==> src/rtl/bresenham_line.sv <==
// bresenham_line: steps one line segment per go/done handshake into a valid/ready pixel stream.
// Optional feature macro BRES_CLIP_EN: off-frame points are skipped without being presented.
module bresenham_line #(
    parameter int OUT_WIDTH  = 8,
    parameter int FRAME_MIN  = 0,
    parameter int FRAME_MAX  = 255,
    parameter int BRES_WIDTH = OUT_WIDTH + 1
) (
    input  logic                         clk,
    input  logic                         rst,
    input  logic                         go,
    input  logic signed [BRES_WIDTH-1:0] stax,
    input  logic signed [BRES_WIDTH-1:0] stay,
    input  logic signed [BRES_WIDTH-1:0] endx,
    input  logic signed [BRES_WIDTH-1:0] endy,
    output logic                         busy,
    output logic                         done,
    output logic                         plot,
    input  logic                         plot_ready,
    output logic [OUT_WIDTH-1:0]         x,
    output logic [OUT_WIDTH-1:0]         y
);
    localparam int W  = BRES_WIDTH + 1;
    localparam int EW = BRES_WIDTH + 2;
    localparam logic [1:0] IDLE = 2'd0, INIT = 2'd1, DRAW = 2'd2, DONE = 2'd3;
    localparam logic signed [W-1:0] FMIN = W'(FRAME_MIN);
    localparam logic signed [W-1:0] FMAX = W'(FRAME_MAX);
`ifdef BRES_CLIP_EN
    localparam logic CLIP = 1'b1;
`else
    localparam logic CLIP = 1'b0;
`endif

    logic [1:0]             state_q, state_d;
    logic signed [W-1:0]    x0_q, x0_d, y0_q, y0_d, x1_q, x1_d, y1_q, y1_d;
    logic signed [W-1:0]    px_q, px_d, py_q, py_d, dx_q, dx_d, dy_q, dy_d, sx_q, sx_d, sy_q, sy_d;
    logic signed [EW-1:0]   err_q, err_d;
    logic                   busy_q, busy_d, done_q, done_d, plot_q, plot_d;
    logic [OUT_WIDTH-1:0]   x_q, x_d, y_q, y_d;
    logic signed [W-1:0]    ddx, ddy;
    logic signed [EW-1:0]   e2, dx_e, dy_e;
    logic                   adv, at_end, in_frame;

    assign busy = busy_q;
    assign done = done_q;
    assign plot = plot_q;
    assign x    = x_q;
    assign y    = y_q;

    // Next-state: latch endpoints, set up the stepper, step on consume (or on skip), derive registered outputs.
    always_comb begin
        state_d = state_q;
        x0_d    = x0_q;
        y0_d    = y0_q;
        x1_d    = x1_q;
        y1_d    = y1_q;
        px_d    = px_q;
        py_d    = py_q;
        dx_d    = dx_q;
        dy_d    = dy_q;
        sx_d    = sx_q;
        sy_d    = sy_q;
        err_d   = err_q;
        ddx     = x1_q - x0_q;
        ddy     = y1_q - y0_q;
        dx_e    = {dx_q[W-1], dx_q};
        dy_e    = {dy_q[W-1], dy_q};
        e2      = err_q <<< 1;
        adv     = plot_ready || !plot_q;
        at_end  = (px_q == x1_q) && (py_q == y1_q);
        if (state_q == IDLE && go) begin
            state_d = INIT;
            x0_d    = {stax[BRES_WIDTH-1], stax};
            y0_d    = {stay[BRES_WIDTH-1], stay};
            x1_d    = {endx[BRES_WIDTH-1], endx};
            y1_d    = {endy[BRES_WIDTH-1], endy};
        end else if (state_q == INIT) begin
            state_d = DRAW;
            dx_d    = ddx[W-1] ? -ddx : ddx;
            dy_d    = ddy[W-1] ? ddy : -ddy;
            sx_d    = ddx[W-1] ? {W{1'b1}} : W'(1);
            sy_d    = ddy[W-1] ? {W{1'b1}} : W'(1);
            err_d   = {dx_d[W-1], dx_d} + {dy_d[W-1], dy_d};
            px_d    = x0_q;
            py_d    = y0_q;
        end else if (state_q == DRAW && adv) begin
            if (at_end) begin
                state_d = DONE;
            end else begin
                if (e2 >= dy_e) begin
                    err_d = err_d + dy_e;
                    px_d  = px_q + sx_q;
                end
                if (e2 <= dx_e) begin
                    err_d = err_d + dx_e;
                    py_d  = py_q + sy_q;
                end
            end
        end else if (state_q == DONE) begin
            state_d = IDLE;
        end
        in_frame = px_d >= FMIN && px_d <= FMAX && py_d >= FMIN && py_d <= FMAX;
        busy_d   = state_d == INIT || state_d == DRAW;
        done_d   = state_d == DONE;
        plot_d   = state_d == DRAW && (!CLIP || in_frame);
        x_d      = px_d[OUT_WIDTH-1:0];
        y_d      = py_d[OUT_WIDTH-1:0];
    end

    // State and output registers with synchronous reset that aborts any line in flight.
    always_ff @(posedge clk) begin
        if (rst) begin
            state_q <= IDLE;
            x0_q    <= '0;
            y0_q    <= '0;
            x1_q    <= '0;
            y1_q    <= '0;
            px_q    <= '0;
            py_q    <= '0;
            dx_q    <= '0;
            dy_q    <= '0;
            sx_q    <= '0;
            sy_q    <= '0;
            err_q   <= '0;
            busy_q  <= 1'b0;
            done_q  <= 1'b0;
            plot_q  <= 1'b0;
            x_q     <= '0;
            y_q     <= '0;
        end else begin
            state_q <= state_d;
            x0_q    <= x0_d;
            y0_q    <= y0_d;
            x1_q    <= x1_d;
            y1_q    <= y1_d;
            px_q    <= px_d;
            py_q    <= py_d;
            dx_q    <= dx_d;
            dy_q    <= dy_d;
            sx_q    <= sx_d;
            sy_q    <= sy_d;
            err_q   <= err_d;
            busy_q  <= busy_d;
            done_q  <= done_d;
            plot_q  <= plot_d;
            x_q     <= x_d;
            y_q     <= y_d;
        end
    end
endmodule

==> config.mk <==
export PLATFORM = asap7
export DESIGN_NAME = bresenham_line
export DESIGN_NICKNAME = d
export VERILOG_FILES = /design/src/rtl/bresenham_line.sv
export SDC_FILE = /design/constraint.sdc
export NUM_CORES = 1
export LEC_CHECK = 0
export BUFFER_PORTS_ARGS = -buffer_cell BUFx2_ASAP7_75t_R
export CAP_MARGIN = 20
export CORE_UTILIZATION = 40
export CORNER = BC
export DETAILED_ROUTE_END_ITERATION = 6
export PLACE_DENSITY = 0.57
export REMOVE_ABC_BUFFERS = 1
export SLEW_MARGIN = 20
export SYNTH_ARGS = -nofsm -noshare
export SYNTH_HDL_FRONTEND = slang
export SYNTH_SLANG_ARGS = --single-unit
export TNS_END_PERCENT = 100
==> constraint.sdc <==
# times in ps, capacitances in fF
create_clock -name clk -period 590 [get_ports clk]
set_input_delay 118 -clock clk [delete_from_list [all_inputs] [get_ports clk]]
set_output_delay 118 -clock clk [all_outputs]
set_load 2 [all_outputs]
======== Yosys cells after proc, flatten, opt, wreduce, memory -nomap -nowiden ========
Index checks and enable logic that the tools add are counted.
word-level totals
  input bits .............................. 40
  bits in registers ....................... 112
cells by class
  multiplexer cells ....................... 26
  add/subtract/negate cells ............... 9
  equality and inequality tests ........... 9
  reductions and logical operators ........ 14
  $lt $le $gt $ge ......................... 2
  bitwise operators ....................... 1
operators with widths
  operator                                              count
  2-to-1 mux 10 bit                                     12
  2-to-1 mux 11 bit                                     9
  adder 11 x 10 -> 11 bit                               2
  adder 10 bit                                          2
  equality test 10 x 9 -> 1 bit                         2
  negation 10 bit                                       2
  subtractor 9 x 9 -> 10 bit                            2
  adder 10 x 10 -> 11 bit                               1
  greater-or-equal comparator 11 x 10 -> 1 bit          1
  less-or-equal comparator 11 x 10 -> 1 bit             1
  2-to-1 mux 2 bit                                      5
  equality test 2 bit (second input constant)           4
  AND reduction 4 bit                                   2
  nonzero test 2 bit                                    3
  equality test 2 x 1 -> 1 bit (second input constant)  2
  logical AND 1 bit                                     3
  AND reduction 3 bit                                   1
  logical NOT 2 bit                                     1
  logical OR 1 bit                                      2
  != test 2 x 1 -> 1 bit (second input constant)        1
  AND reduction 2 bit                                   1
  logical NOT 1 bit                                     1
  inverter 1 bit                                        1

======== Logic depth before layout (Yosys ltp) ========
Gate-level depths: netlist of run 1.
  depth in word-level cells ............... 11
  depth in mapped cells ................... 24
  gate-level depth less buffers ........... 23

======== Worst setup path before layout of run 1 ========
OpenSTA, ideal clock, no wires.
  kind .................................... register -> register
  start ................................... reg y1_q[0]
  end ..................................... reg err_q[8]
  arrival ................................. 485.8 ps
  library setup time ...................... 12.6 ps
  stages on the path, launching flop included .. 25
  path buffers ............................ 1
  setup slack ............................. 91.6 ps
  cell sequence ........................... DFFHQNx1 -> INVx1 -> NOR2x1 -> FAx1 -> INVx1 -> MAJx2 -> AO221x1 -> NAND2x1 -> MAJx2 -> MAJx2 -> FAx1 -> BUFx2 -> OR2x2 -> XNOR2x2 -> FAx1 -> MAJx2 -> MAJx2 -> MAJx2 -> MAJx2 -> MAJx2 -> MAJx2 -> XNOR2x2 -> OA22x2 -> AND2x2 -> AOI221x1
between the ends
  elaborated cells on any way between the ends .. 9
  classes of those cells .................. add/sub (3); eq/ne (2); mux (2); reduce/logical (2)
RTL lines
  element                     line  source
  start: declaration          35    logic signed [W-1:0] x0_q, x0_d, y0_q, y0_d, x1_q, x1_d, y1_q, y1_d;
  start signal: assignment    135   y1_q <= y1_d;
  subtractor 9 x 9 -> 10 bit  65    ddy = y1_q - y0_q;
  named net ddy[9]            40    logic signed [W-1:0] ddx, ddy;
  2-to-1 mux 10 bit           80    dy_d = ddy[W-1] ? ddy : -ddy;
  adder 10 x 10 -> 11 bit     83    err_d = {dx_d[W-1], dx_d} + {dy_d[W-1], dy_d};
  2-to-1 mux 11 bit           77    end else if (state_q == INIT) begin
  end signal: assignment      142   err_q <= err_d;
  end: declaration            37    logic signed [EW-1:0] err_q, err_d;
The timed path passes the listed nets, and every way through them passes these cells.
A chain may end at the register's enable or synchronous reset.

======== Worst setup path after layout of run 1 ========
Ends and elaborated chain as after synthesis.

==> results of run 1 <==
==> cell type report <==
class | count | area (um2)
fill | 1475 | 164
multi-input combinational | 662 | 77.1
sequential | 93 | 27.1
inverter | 114 | 5.06
timing repair buffer | 63 | 4.67
tap | 124 | 3.62
clock buffer | 12 | 1.55
clock inverter | 4 | 0.335
==> power by group <==
group	switching (W)	total, W	internal [W]
sequential	0.0000489	0.000322	0.000273
clock	0.0000898	0.000159	0.0000696
combinational	0.000382	0.000862	0.000480
total	0.000521	0.00134	0.000822
==> flip-flops by register name, summed over array words and instances, names as in the netlist, 2 cells and up <==
signal / count
dy_q: 10
sx_q: 2
dx_q: 9
state_q: 2
y0_q: 9
x1_q: 9
px_q: 10
x0_q: 9
err_q: 10
py_q: 10
y1_q: 9
==> layer usage <==
metal  vias up  routed length (um)
M2        4596                1090
M5           0                  38
M1        3195                   -
M3         378                1250
M7           -                   0
M4          42                 165
M6           0                   0
==> Yosys cell counts (11+ instances only) <==
library cell | count | area share, %
INVx1 | 112 | 4.2
DFFHQNx1 | 93 | 24
NAND2x1 | 83 | 6.3
OA211x2 | 75 | 7.6
BUFx2 | 72 | 4.5
XNOR2x2 | 71 | 9.9
MAJx2 | 48 | 5.5
OA21x2 | 47 | 4.2
AO21x1 | 45 | 3.4
AND2x2 | 33 | 2.5
NOR2x1 | 28 | 2.1
OR3x1 | 26 | 2.0
XOR2x2 | 23 | 3.2
OR2x2 | 19 | 1.4
AOI21x1 | 17 | 1.7
AND3x1 | 16 | 1.2
AO221x1 | 15 | 1.9
AO32x1 | 15 | 1.5
AND4x1 | 14 | 1.2
FAx1 | 14 | 2.5
OR4x1 | 14 | 1.2
AO22x1 | 11 | 1.3
OAI21x1 | 11 | 1.1
==> logic make-up after synthesis <==
family,Yosys count
buffers and inverters,192
and+or+nand+nor,242
AOI/OAI and AO/OA,255
xor gates and xnor gates,103
adders and majority gates,62
DFF,93
==> final timing paths <==
kind / from / endpoint / slack (ps) / depth (start not counted)
max: y1_q[0] / err_q[8] / 71 / 24
min: py_q[1] / py_q[1] / 46 / 1
max reg2reg: y1_q[0] / err_q[8] / 71 / 24
min reg2reg: py_q[1] / py_q[1] / 46 / 1
==> metrics by stage <==
| stage | cell area, um2 | hold slack, ps |
|---|---|---|
| 6_report | 119 | 45.8 |
| 5_1_grt | 119 | 48.2 |
| 4_1_cts | 119 | 45.6 |
| 3_5_place_dp | 118 | 45.1 |
| 3_3_place_gp | 118 | 45.1 |
| 2_1_floorplan | 109 | 42.0 |
==> out/metrics.csv, run 1 <==
stage,metric,value,unit
sta,final setup violation count,0,
sta,worst setup margin,71.5,ps
routing,Vias per Instance,7.66,
routing,DRC violation count after routing,0,
yosys,post-synthesis compound-gate area fraction,25.3,%
placed_design,GPL Wtd Cong,0.562,
floorplan,Site Rows,62,
clocking,total CTS buffers,9,
sta,number of max-slew violations in the final report,0,
clocking,CTS hold repair buffers,0,
routing,Total Wirelength,2550,um
yosys,Post-synth ARST share,0,%
global_route,M2 usage,20.5,%
critical_path,"critical path, cell by cell",INVx1 -> NOR2x1 -> FAx1 -> INVx1 -> MAJx2 -> AO221x1 -> NAND2x1 -> MAJx2 -> MAJx2 -> FAx1 -> BUFx3 -> OR2x2 -> XNOR2x2 -> FAx1 -> MAJx2 -> MAJx2 -> MAJx2 -> MAJx2 -> MAJx2 -> MAJx2 -> XNOR2x2 -> OA22x2 -> AND2x2 -> AOI221x1,
yosys,Synth Area per Inst,0.122,um2
critical_path,Crit Path Max Fanout,9,
global_route,grt ovf,0,
sta,RSZ-0062 raised after global routing,no,
clocking,Skew-Pair Late Insertion Delay,53,ps
floorplan,Die ar.,360,um2
routing,wire length per cell,2.38,um
placed_design,Cells after DPL,1056,
clocking,maximum clock path buffer count,2,
yosys,Post-Syn Instances,947,
clocking,Root Driver,BUFx4,
global_route,M3 usage in global routing,17.3,%
floorplan,Die Y,19.0,um
yosys,post-synthesis sequential area ratio,23.5,%
pwr,Leakage,82.3,nW
floorplan,Initial Utilization,40.7,%
finish,"commonest non-fill, non-tap cell in the layout",INVx1,
clocking,H-Tree Depth,3,
critical_path,required time of the critical path,627,ps
clocking,clk sink count,93,
clocking,clock transition at the registers of the reported paths,23,ps
yosys,main combinational cell family by area after synthesis,compound AO/OA/AOI/OAI gates,
floorplan,I/O Pins,59,
routing,antenna-violating nets left,0,
critical_path,type of the worst setup path,reg2reg,
placed_design,post-place setup slack,81.1,ps
critical_path,Critical Path AT,555,ps
pwr,power consumption,0.00134,W
global_route,vias in the first global route,7334,
clocking,Setup Buffers After CTS,0,
finish,antenna fix cells,0,
yosys,fraction of the mapped netlist area in adder cells,7.94,%
min_path,Min-Delay Path Class,reg2reg,
finish,Syn-to-layout area delta,3.54,%
placed_design,PortBufs,58,
critical_path,CP max stage delay,48,ps
yosys,XOR/XNOR Fraction of Synth Area,14.4,%
yosys,"Warnings, synthesis",1,
status,outcome,finished clean,
placed_design,hpwl dp,1940,um
global_route,global routing usage on M4,1.60,%
global_route,largest net degree at the start of global routing,51,
finish,share of cells above drive strength 1,43.5,%
sta,final hold viol count,0,
critical_path,CP max-delay cell,DFFHQNx1,
critical_path,cell family with most CP delay,adder cells,
yosys,simple logic cell fraction of the synthesized area,19.2,%
floorplan,Core Region,284,um2
global_route,busiest grt layer,M2,
finish,Final nets,997,
critical_path,Startpoint Class,register,
routing,Vias,8211,
critical_path,Crit. End Element,register,
global_route,first-pass GRT wire length,3890,um
pwr,Worst IR Drop VDD,2.95,mV
finish,most frequent cells in the layout,"112 x INVx1, 93 x DFFHQNx1, 83 x NAND2x1, 75 x OA211x2, 71 x XNOR2x2",
clocking,PostCTS Resize Cnt,0,
sta,clk_skew,6.10,ps
yosys,synth unique cells,46,
global_route,Total GRT Usage,8.44,%
finish,final core utilization,42.1,%
floorplan,Die X,19.0,um
finish,Non-Filler Instances,1072,
yosys,main flop type after synthesis,DFFHQNx1,
critical_path,most repeated library cell on the critical path,MAJx2,
sta,setup TNS,0,ps
sta,Slew @ Worst Pin,173,ps
clocking,CTS tree,done,
routing,number of DRC markers in iteration 0,209,
sta,Rel. slew slack,45.8,%
pwr,power per cell area,11200,nW/um2
yosys,number of synthesized register bits,93,
sta,fmax,1.93,GHz
flow_run,Max-Cap Viols,0,
sta,Tmin final,519,ps
yosys,mapped cell area,115,um2
routing,first-pass detailed-route iteration total,4,
sta,Final period util,87.9,%
critical_path,WP buf/inv,3,
Note: power is estimated with default switching activity, not from simulation.
==> inputs of run 2 (changes only) <==
--- a/config.mk
+++ b/config.mk
@@ -5,12 +5,13 @@
 export SDC_FILE = /design/constraint.sdc
 export NUM_CORES = 1
 export LEC_CHECK = 0
+export ABC_AREA = 1
 export BUFFER_PORTS_ARGS = -buffer_cell BUFx2_ASAP7_75t_R
 export CAP_MARGIN = 20
 export CORE_UTILIZATION = 40
 export CORNER = BC
 export DETAILED_ROUTE_END_ITERATION = 6
-export PLACE_DENSITY = 0.57
+export PLACE_DENSITY = 0.56
 export REMOVE_ABC_BUFFERS = 1
 export SLEW_MARGIN = 20
 export SYNTH_ARGS = -nofsm -noshare
==> run 2 against run 1 <==
  * Global-route usage fell by 0.17 points
  * Power rose by 8.5%
  * Critical path depth fell by 1
  * Synthesized cell count rose by 18%
  * Maximum frequency rose by 11%
  * Combinational power rose by 15%
  * Die area rose by 9.9%
  * Clock power fell by 9%
  * Sequential cell count did not move
  * Sequential share of layout area fell by 2.3 points
  * Critical endpoint unchanged
==> out/metrics.csv, run 2 <==
stage,metric,value,unit,change
status,outcome,finished clean,,
sta,setup TNS,0,ps,unchanged
pwr,Comb pwr share,68.2,%,+4.0 points
critical_path,cell family with most CP delay,compound AO/OA/AOI/OAI gates,,
placed_design,GPL Wtd Cong,0.575,,+2.3%
pwr,power per cell area,11000,nW/um2,-2.4%
flow_run,Max-Cap Viols,0,,unchanged
pwr,Seq pwr share,21.9,%,-2.1 points
clocking,Root Driver,BUFx4,,
routing,wire length per cell,2.04,um,-14%
placed_design,Cells after DPL,1254,,+19%
routing,Vias,8704,,+6.0%
finish,most frequent cells in the layout,"174 x INVx1, 138 x NAND2x1, 93 x DFFHQNx1, 91 x NOR2x1, 67 x AO21x1",,
finish,antenna fix cells,0,,unchanged
floorplan,Die ar.,396,um2,+9.9%
sta,RSZ-0062 raised after global routing,no,,
routing,Total Wirelength,2590,um,+1.8%
sta,final setup violation count,0,,unchanged
clocking,Skew-Pair Late Insertion Delay,50,ps,-3 ps
critical_path,Crit. End Element,register,,
critical_path,type of the worst setup path,reg2reg,,
sta,final hold viol count,0,,unchanged
critical_path,WP buf/inv,3,,unchanged
routing,length of routed M4 wiring,138,um,-16%
floorplan,Die X,19.9,um,+4.8%
yosys,biggest area consumer among synthesized cells,DFFHQNx1,,
routing,DRC violation count after routing,0,,unchanged
pwr,Worst IR Drop VDD,2.83,mV,-3.8%
sta,Tmin final,469,ps,-49.5 ps
routing,Vias per Instance,6.86,,-10%
sta,fmax,2.13,GHz,+11%
critical_path,Startpoint Class,register,,
critical_path,"critical path, cell by cell",INVx1 -> NOR2x1 -> FAx1 -> OA21x2 -> AO21x1 -> AO21x1 -> AO21x1 -> OA21x2 -> FAx1 -> INVx1 -> NAND2x1 -> XOR2x2 -> AND2x2 -> INVx1 -> AND3x1 -> OAI22x1 -> NOR2x1 -> OAI21x1 -> NOR2x1 -> OAI21x1 -> OR2x2 -> AOI21x1 -> AOI21x1,,
sta,clk_skew,3.47,ps,-2.62 ps
critical_path,Crit Path Max Fanout,6,,-3
finish,"commonest non-fill, non-tap cell in the layout",INVx1,,
min_path,Min-Delay Path Class,reg2reg,,
routing,M3 routed WL,1270,um,+1.8%
floorplan,Die Y,19.9,um,+4.8%
pwr,clock group share of total power,9.9,%,-2.0 points
routing,WL M2,1130,um,+3.5%
floorplan,I/O Pins,59,,unchanged
clocking,H-Tree Depth,3,,unchanged
yosys,Yosys top cell area share,21.2,%,-2.3 points
yosys,Synth top cells by count,"174 x INVx1, 138 x NAND2x1, 93 x DFFHQNx1, 91 x NOR2x1, 67 x AO21x1",,
finish,Syn-to-layout area delta,3.62,%,about the same
clocking,CTS tree,done,,
routing,antenna-violating nets left,0,,unchanged
pwr,Net Sw Frac,46.5,%,+7.7 points
yosys,Post-synth ARST share,0,%,unchanged
yosys,Post-Syn Instances,1122,,+18%
clocking,PostCTS Resize Cnt,0,,unchanged
yosys,mapped cell area,128,um2,+11%
yosys,main flop type after synthesis,DFFHQNx1,,
yosys,number of synthesized register bits,93,,unchanged
placed_design,placed cell area,131,um2,+12%
yosys,top-count cell post-synth,INVx1,,
sta,Rel. slew slack,41.7,%,-4.1 points
floorplan,Core Region,319,um2,+12%
routing,first-pass detailed-route iteration total,4,,unchanged
global_route,largest net degree at the start of global routing,44,,-14%
yosys,post-synthesis sequential area ratio,21.2,%,-2.3 points
floorplan,Site Rows,66,,+6.5%
global_route,first-pass GRT wire length,4110,um,+5.7%
clocking,clk sink count,93,,unchanged
clocking,maximum clock path buffer count,2,,unchanged
floorplan,Initial Utilization,40.2,%,-0.40 points
finish,share of cells above drive strength 1,31.8,%,-12 points
yosys,synth unique cells,45,,-2.2%
pwr,power consumption,0.00146,W,+8.5%
sta,number of max-slew violations in the final report,0,,unchanged
clocking,clock transition at the registers of the reported paths,21,ps,-2 ps
yosys,Synth Area per Inst,0.114,um2,-6.2%
finish,Final nets,1187,,+19%
global_route,grt ovf,0,,unchanged
pwr,Leakage,88.7,nW,+7.8%
critical_path,Critical Path AT,507,ps,-49 ps
global_route,Total GRT Usage,8.27,%,-0.17 points
yosys,synth top area cells,"DFFHQNx1 21%, NAND2x1 9.4%, XOR2x2 6.5%, NOR2x1 6.2%, INVx1 5.9%",,
critical_path,CP max stage delay,47,ps,-2 ps
finish,final core utilization,41.7,%,-0.38 points
global_route,vias in the first global route,8104,,+10%
finish,final instance area,133,um2,+11%
sta,Slew @ Worst Pin,186,ps,+13.0 ps
placed_design,hpwl dp,2050,um,+5.3%
clocking,CTS hold repair buffers,0,,unchanged
critical_path,CP max-delay cell,DFFHQNx1,,
clocking,Setup Buffers After CTS,0,,unchanged
critical_path,required time of the critical path,628,ps,about the same
pwr,P_int,0.000780,W,-5.2%
routing,number of DRC markers in iteration 0,208,,-0.48%
clocking,total CTS buffers,9,,unchanged
placed_design,PortBufs,58,,unchanged
yosys,"Warnings, synthesis",1,,unchanged
pwr,Net Sw Power,0.000677,W,+30%
finish,Non-Filler Instances,1269,,+18%
sta,Final period util,79.5,%,-8.4 points
==> run 2: cell types whose count changed in the layout (fill, tap and decap cells not counted), sizes merged, moves of 16 or more <==
cell,delta
XNOR2,-34
NOR2,+70
NAND2,+66
OAI21,+37
AO21,+20
OA211,-37
OR3,-24
MAJ,-41
OA21,+16
XOR2,+29
AOI21,+42
INV,+66
==> run 2: final timing paths <==
check | from | end | slack, ps | cells past startpoint
max reg2reg | y1_q[0] | err_q[8] | 121 | 23
min | dy_q[9] | dy_q[9] | 57 | 2
max | y1_q[0] | err_q[8] | 121 | 23
min reg2reg | dy_q[9] | dy_q[9] | 57 | 2
==> run 2: final cells by class <==
class	count	area [um2]
Inverter	184	8.49
Timing Repair Buffer	63	4.67
Clock buffer	15	1.65
Multi-Input combinational cell	782	87.1
Fill cell	1702	186
Sequential cell	93	27.1
Tap cell	132	3.85
==> run 2: layer usage <==
metal  global-route usage [%]  vias to the layer above  part of all wire [%]
M1                          -                     3584                     -
M2                       19.5                     4784                    44
M3                       17.1                      290                    49
M4                       1.80                       46                   5.3
M5                       1.52                        0                   2.0
M6                          0                        0                     0
M7                          0                        -                     0
==> run 2: power groups by stage <==
| stage | combinational, W | sequential, W | clock, W |
|---|---|---|---|
| 4_1_cts | 0.000999 | 0.000320 | 0.000148 |
| 5_1_grt | 0.00104 | 0.000322 | 0.000153 |
| 3_3_place_gp | 0.000994 | 0.000329 | 0 |
| 6_report | 0.000993 | 0.000320 | 0.000144 |
| 2_1_floorplan | 0.000908 | 0.000321 | 0 |
| 3_5_place_dp | 0.000997 | 0.000329 | 0 |
==> run 2: tightest hold or removal path: stages, from the launching register on <==
cell	delay, ps
DFFHQNx1	48
AO21x1	15
AOI21x1	7
==> run 2: cells by family (layout without fill, tap and decap cells) <==
| kind of cell | after synthesis | in the layout | synth area share, % |
|---|---|---|---|
| adder cells (fa/ha/maj) | 21 | 21 | 2.95 |
| AO/OA/AOI/OAI | 308 | 308 | 26.4 |
| AND/OR/NAND/NOR | 355 | 355 | 26.3 |
| buffers and inverters | 247 | 262 | 10.9 |
| flip-flops | 93 | 93 | 21.2 |
| XOR/XNOR | 98 | 98 | 12.3 |
==> run 2: per-stage QoR <==
step | setup slack, ps | hold slack, ps
finish | 121 | 57.1
detailed placement | 127 | 55.4
CTS | 121 | 55.8
global route | 100 | 57.9
floorplan | 148 | 48.4
global placement | 135 | 55.2
==> inputs of run 3 (changes only) <==
--- a/config.mk
+++ b/config.mk
@@ -11,7 +11,7 @@
 export CORE_UTILIZATION = 40
 export CORNER = BC
 export DETAILED_ROUTE_END_ITERATION = 6
-export PLACE_DENSITY = 0.56
+export PLACE_DENSITY = 0.59
 export REMOVE_ABC_BUFFERS = 1
 export SLEW_MARGIN = 20
 export SYNTH_ARGS = -nofsm -noshare
==> constraint.sdc (replaced) <==
# times in ps, capacitances in fF
create_clock -name clk -period 430 [get_ports clk]
set_input_delay 86 -clock clk [delete_from_list [all_inputs] [get_ports clk]]
set_output_delay 86 -clock clk [all_outputs]
set_load 2 [all_outputs]
==> run 3 against run 2 <==
  * Final cell count is 2.4% higher
  * Critical path type unchanged
  * Die area is the same
  * Core utilization up 0.94 points
  * Register-to-register slack got worse by 100 ps
  * Sequential power increased by 33%
==> out/metrics.csv, run 3 (same netlist as run 2, synthesis figures left out) <==
stage,metric,value,unit,change
finish,antenna fix cells,0,,unchanged
critical_path,Startpoint Class,register,,
finish,final instance area,136,um2,+2.3%
sta,Final period util,95.4,%,+16 points
floorplan,Initial Utilization,40.2,%,unchanged
sta,clk_skew,4.31,ps,+0.841 ps
routing,Vias,8829,,+1.4%
pwr,power per cell area,15200,nW/um2,+38%
finish,"commonest non-fill, non-tap cell in the layout",INVx1,,
critical_path,CP max stage delay,45,ps,about the same
routing,wire length per cell,2.02,um,-1.1%
pwr,Worst IR Drop VDD,4.01,mV,+41%
min_path,Min-Delay Path Class,reg2reg,,
pwr,power consumption,0.00206,W,+42%
routing,first-pass detailed-route iteration total,4,,unchanged
floorplan,Die Y,19.9,um,unchanged
sta,Tmin final,410,ps,-58.6 ps
routing,length of routed M4 wiring,165,um,+20%
global_route,largest net degree at the start of global routing,43,,-2.3%
flow_run,Max-Cap Viols,0,,unchanged
routing,Vias per Instance,6.79,,-0.98%
sta,Rel. slew slack,63.9,%,+22 points
sta,setup TNS,0,ps,unchanged
finish,share of cells above drive strength 1,33.8,%,+2.1 points
clocking,Skew-Pair Late Insertion Delay,51,ps,about the same
floorplan,Die ar.,396,um2,unchanged
routing,antenna-violating nets left,0,,unchanged
global_route,vias in the first global route,8476,,+4.6%
sta,Slew @ Worst Pin,116,ps,-70.9 ps
critical_path,Crit. End Element,register,,
critical_path,"critical path, cell by cell",INVx2 -> NAND2x1 -> FAx1 -> INVx1 -> OA21x2 -> OAI22x1 -> OAI21x1 -> NAND2x1 -> AO22x1 -> FAx1 -> BUFx3 -> AO21x1 -> XOR2x2 -> AND2x2 -> INVx1 -> AND3x1 -> OAI22x1 -> NOR2x1 -> OAI21x1 -> NOR2x1 -> OAI21x1 -> OR2x2 -> AOI21x1 -> AOI21x1,,
placed_design,GPL Wtd Cong,0.567,,-1.4%
sta,WHS,55.5,ps,-1.60 ps
routing,number of DRC markers in iteration 0,149,,-28%
pwr,Leakage,91.9,nW,+3.6%
status,outcome,finished clean,,
finish,Syn-to-layout area delta,5.95,%,
floorplan,Site Rows,66,,unchanged
finish,area of the multi-input gates,87.1,um2,unchanged
clocking,CTS hold repair buffers,0,,unchanged
finish,FILL cells,1695,,-0.41%
sta,final hold viol count,0,,unchanged
routing,M3 routed WL,1350,um,+5.9%
clocking,Root Driver,BUFx4,,
sta,fmax,2.44,GHz,+14%
critical_path,Crit Path Max Fanout,5,,-1
routing,WL M2,1070,um,-5.4%
global_route,first-pass GRT wire length,4170,um,+1.4%
clocking,H-Tree Depth,3,,unchanged
clocking,CTS tree,done,,
sta,number of max-slew violations in the final report,0,,unchanged
floorplan,Die X,19.9,um,unchanged
critical_path,CP max-delay cell,DFFHQNx1,,
clocking,maximum clock path buffer count,2,,unchanged
placed_design,PortBufs,58,,unchanged
routing,DRC violation count after routing,0,,unchanged
critical_path,required time of the critical path,468,ps,-160 ps
clocking,clk sink count,93,,unchanged
placed_design,post-place setup slack,8.98,ps,-118 ps
finish,most frequent cells in the layout,"171 x INVx1, 138 x NAND2x1, 93 x DFFHQNx1, 91 x NOR2x1, 67 x AO21x1",,
routing,Total Wirelength,2630,um,+1.3%
critical_path,type of the worst setup path,reg2reg,,
critical_path,most repeated library cell on the critical path,OAI21x1,,
floorplan,Core Region,319,um2,unchanged
placed_design,placed cell area,133,um2,+1.5%
clocking,total CTS buffers,9,,unchanged
global_route,grt ovf,0,,unchanged
finish,FF/Latch Area,27.1,um2,unchanged
placed_design,hpwl dp,2080,um,+1.9%
finish,Final nets,1217,,+2.5%
clocking,clock transition at the registers of the reported paths,22,ps,+2 ps
sta,worst setup margin,19.6,ps,-101 ps
floorplan,I/O Pins,59,,unchanged
sta,final setup violation count,0,,unchanged
critical_path,Critical Path AT,448,ps,-58 ps
global_route,Total GRT Usage,8.33,%,+0.055 points
## run 3: cell types whose count changed in the layout (fill, tap and decap cells not counted)
cell,change
INVx5,+1
BUFx3,+29
BUFx6f,+1
INVx2,+3
BUFx4f,-1
BUFx24,+1
BUFx2,-2
INVx1,-3
INVx3,+3
BUFx12,-1
## run 3: final timing paths
path / startpoint / end / slack, ps / cells past startpoint
max: x0_q[0] / err_q[8] / 20 / 24
min: dy_q[9] / dy_q[9] / 56 / 2
max reg2reg: x0_q[0] / err_q[8] / 20 / 24
min reg2reg: dy_q[9] / dy_q[9] / 56 / 2
## run 3: critical path, delay by kind of cell (launching register included)
kind            cells  cell delay, ps
compound gates     10             144
simple gates        7              90
buf+inv             4              57
fa+ha+maj           2              32
xor+xnor            1              26
flops               1              45
## run 3: where the power goes
group          total, W  switching [W]  internal, W
clock          0.000218       0.000121    0.0000977
combinational   0.00142       0.000778     0.000639
sequential     0.000427      0.0000522     0.000374
## run 3: cell type report
cell class              instances  area share (%)
inverters                     184            6.28
clock buffers                  12            1.17
repair buffers                 93            5.41
well taps                     132            2.83
clock inverters                 4           0.236
multi-input cells             782            64.1
flip-flops and latches         93            20.0
## run 3: per-stage QoR
stage | util [%] | std cells
4_1_cts | 42.4 | 1292
3_5_place_dp | 41.8 | 1276
2_1_floorplan | - | 1059
5_1_grt | 42.6 | 1300
6_report | 42.6 | 1300
3_3_place_gp | 41.8 | 1276
## run 3: routing by layer
metal | vias to the layer above | track usage [%] | share of wire, %
M1 | 3644 | - | -
M7 | - | 0 | 0
M3 | 312 | 17.9 | 51
M5 | 0 | 1.47 | 1.7
M2 | 4834 | 18.9 | 41
M6 | 0 | 0 | 0
M4 | 39 | 1.78 | 6.3
## run 3: timing repair
action | CTS | global route
endpoints found under the setup margin | 0 | 3
hold endpoints to repair | 0 | 0
resized for setup | 0 | 3
setup buffers | 0 | 8
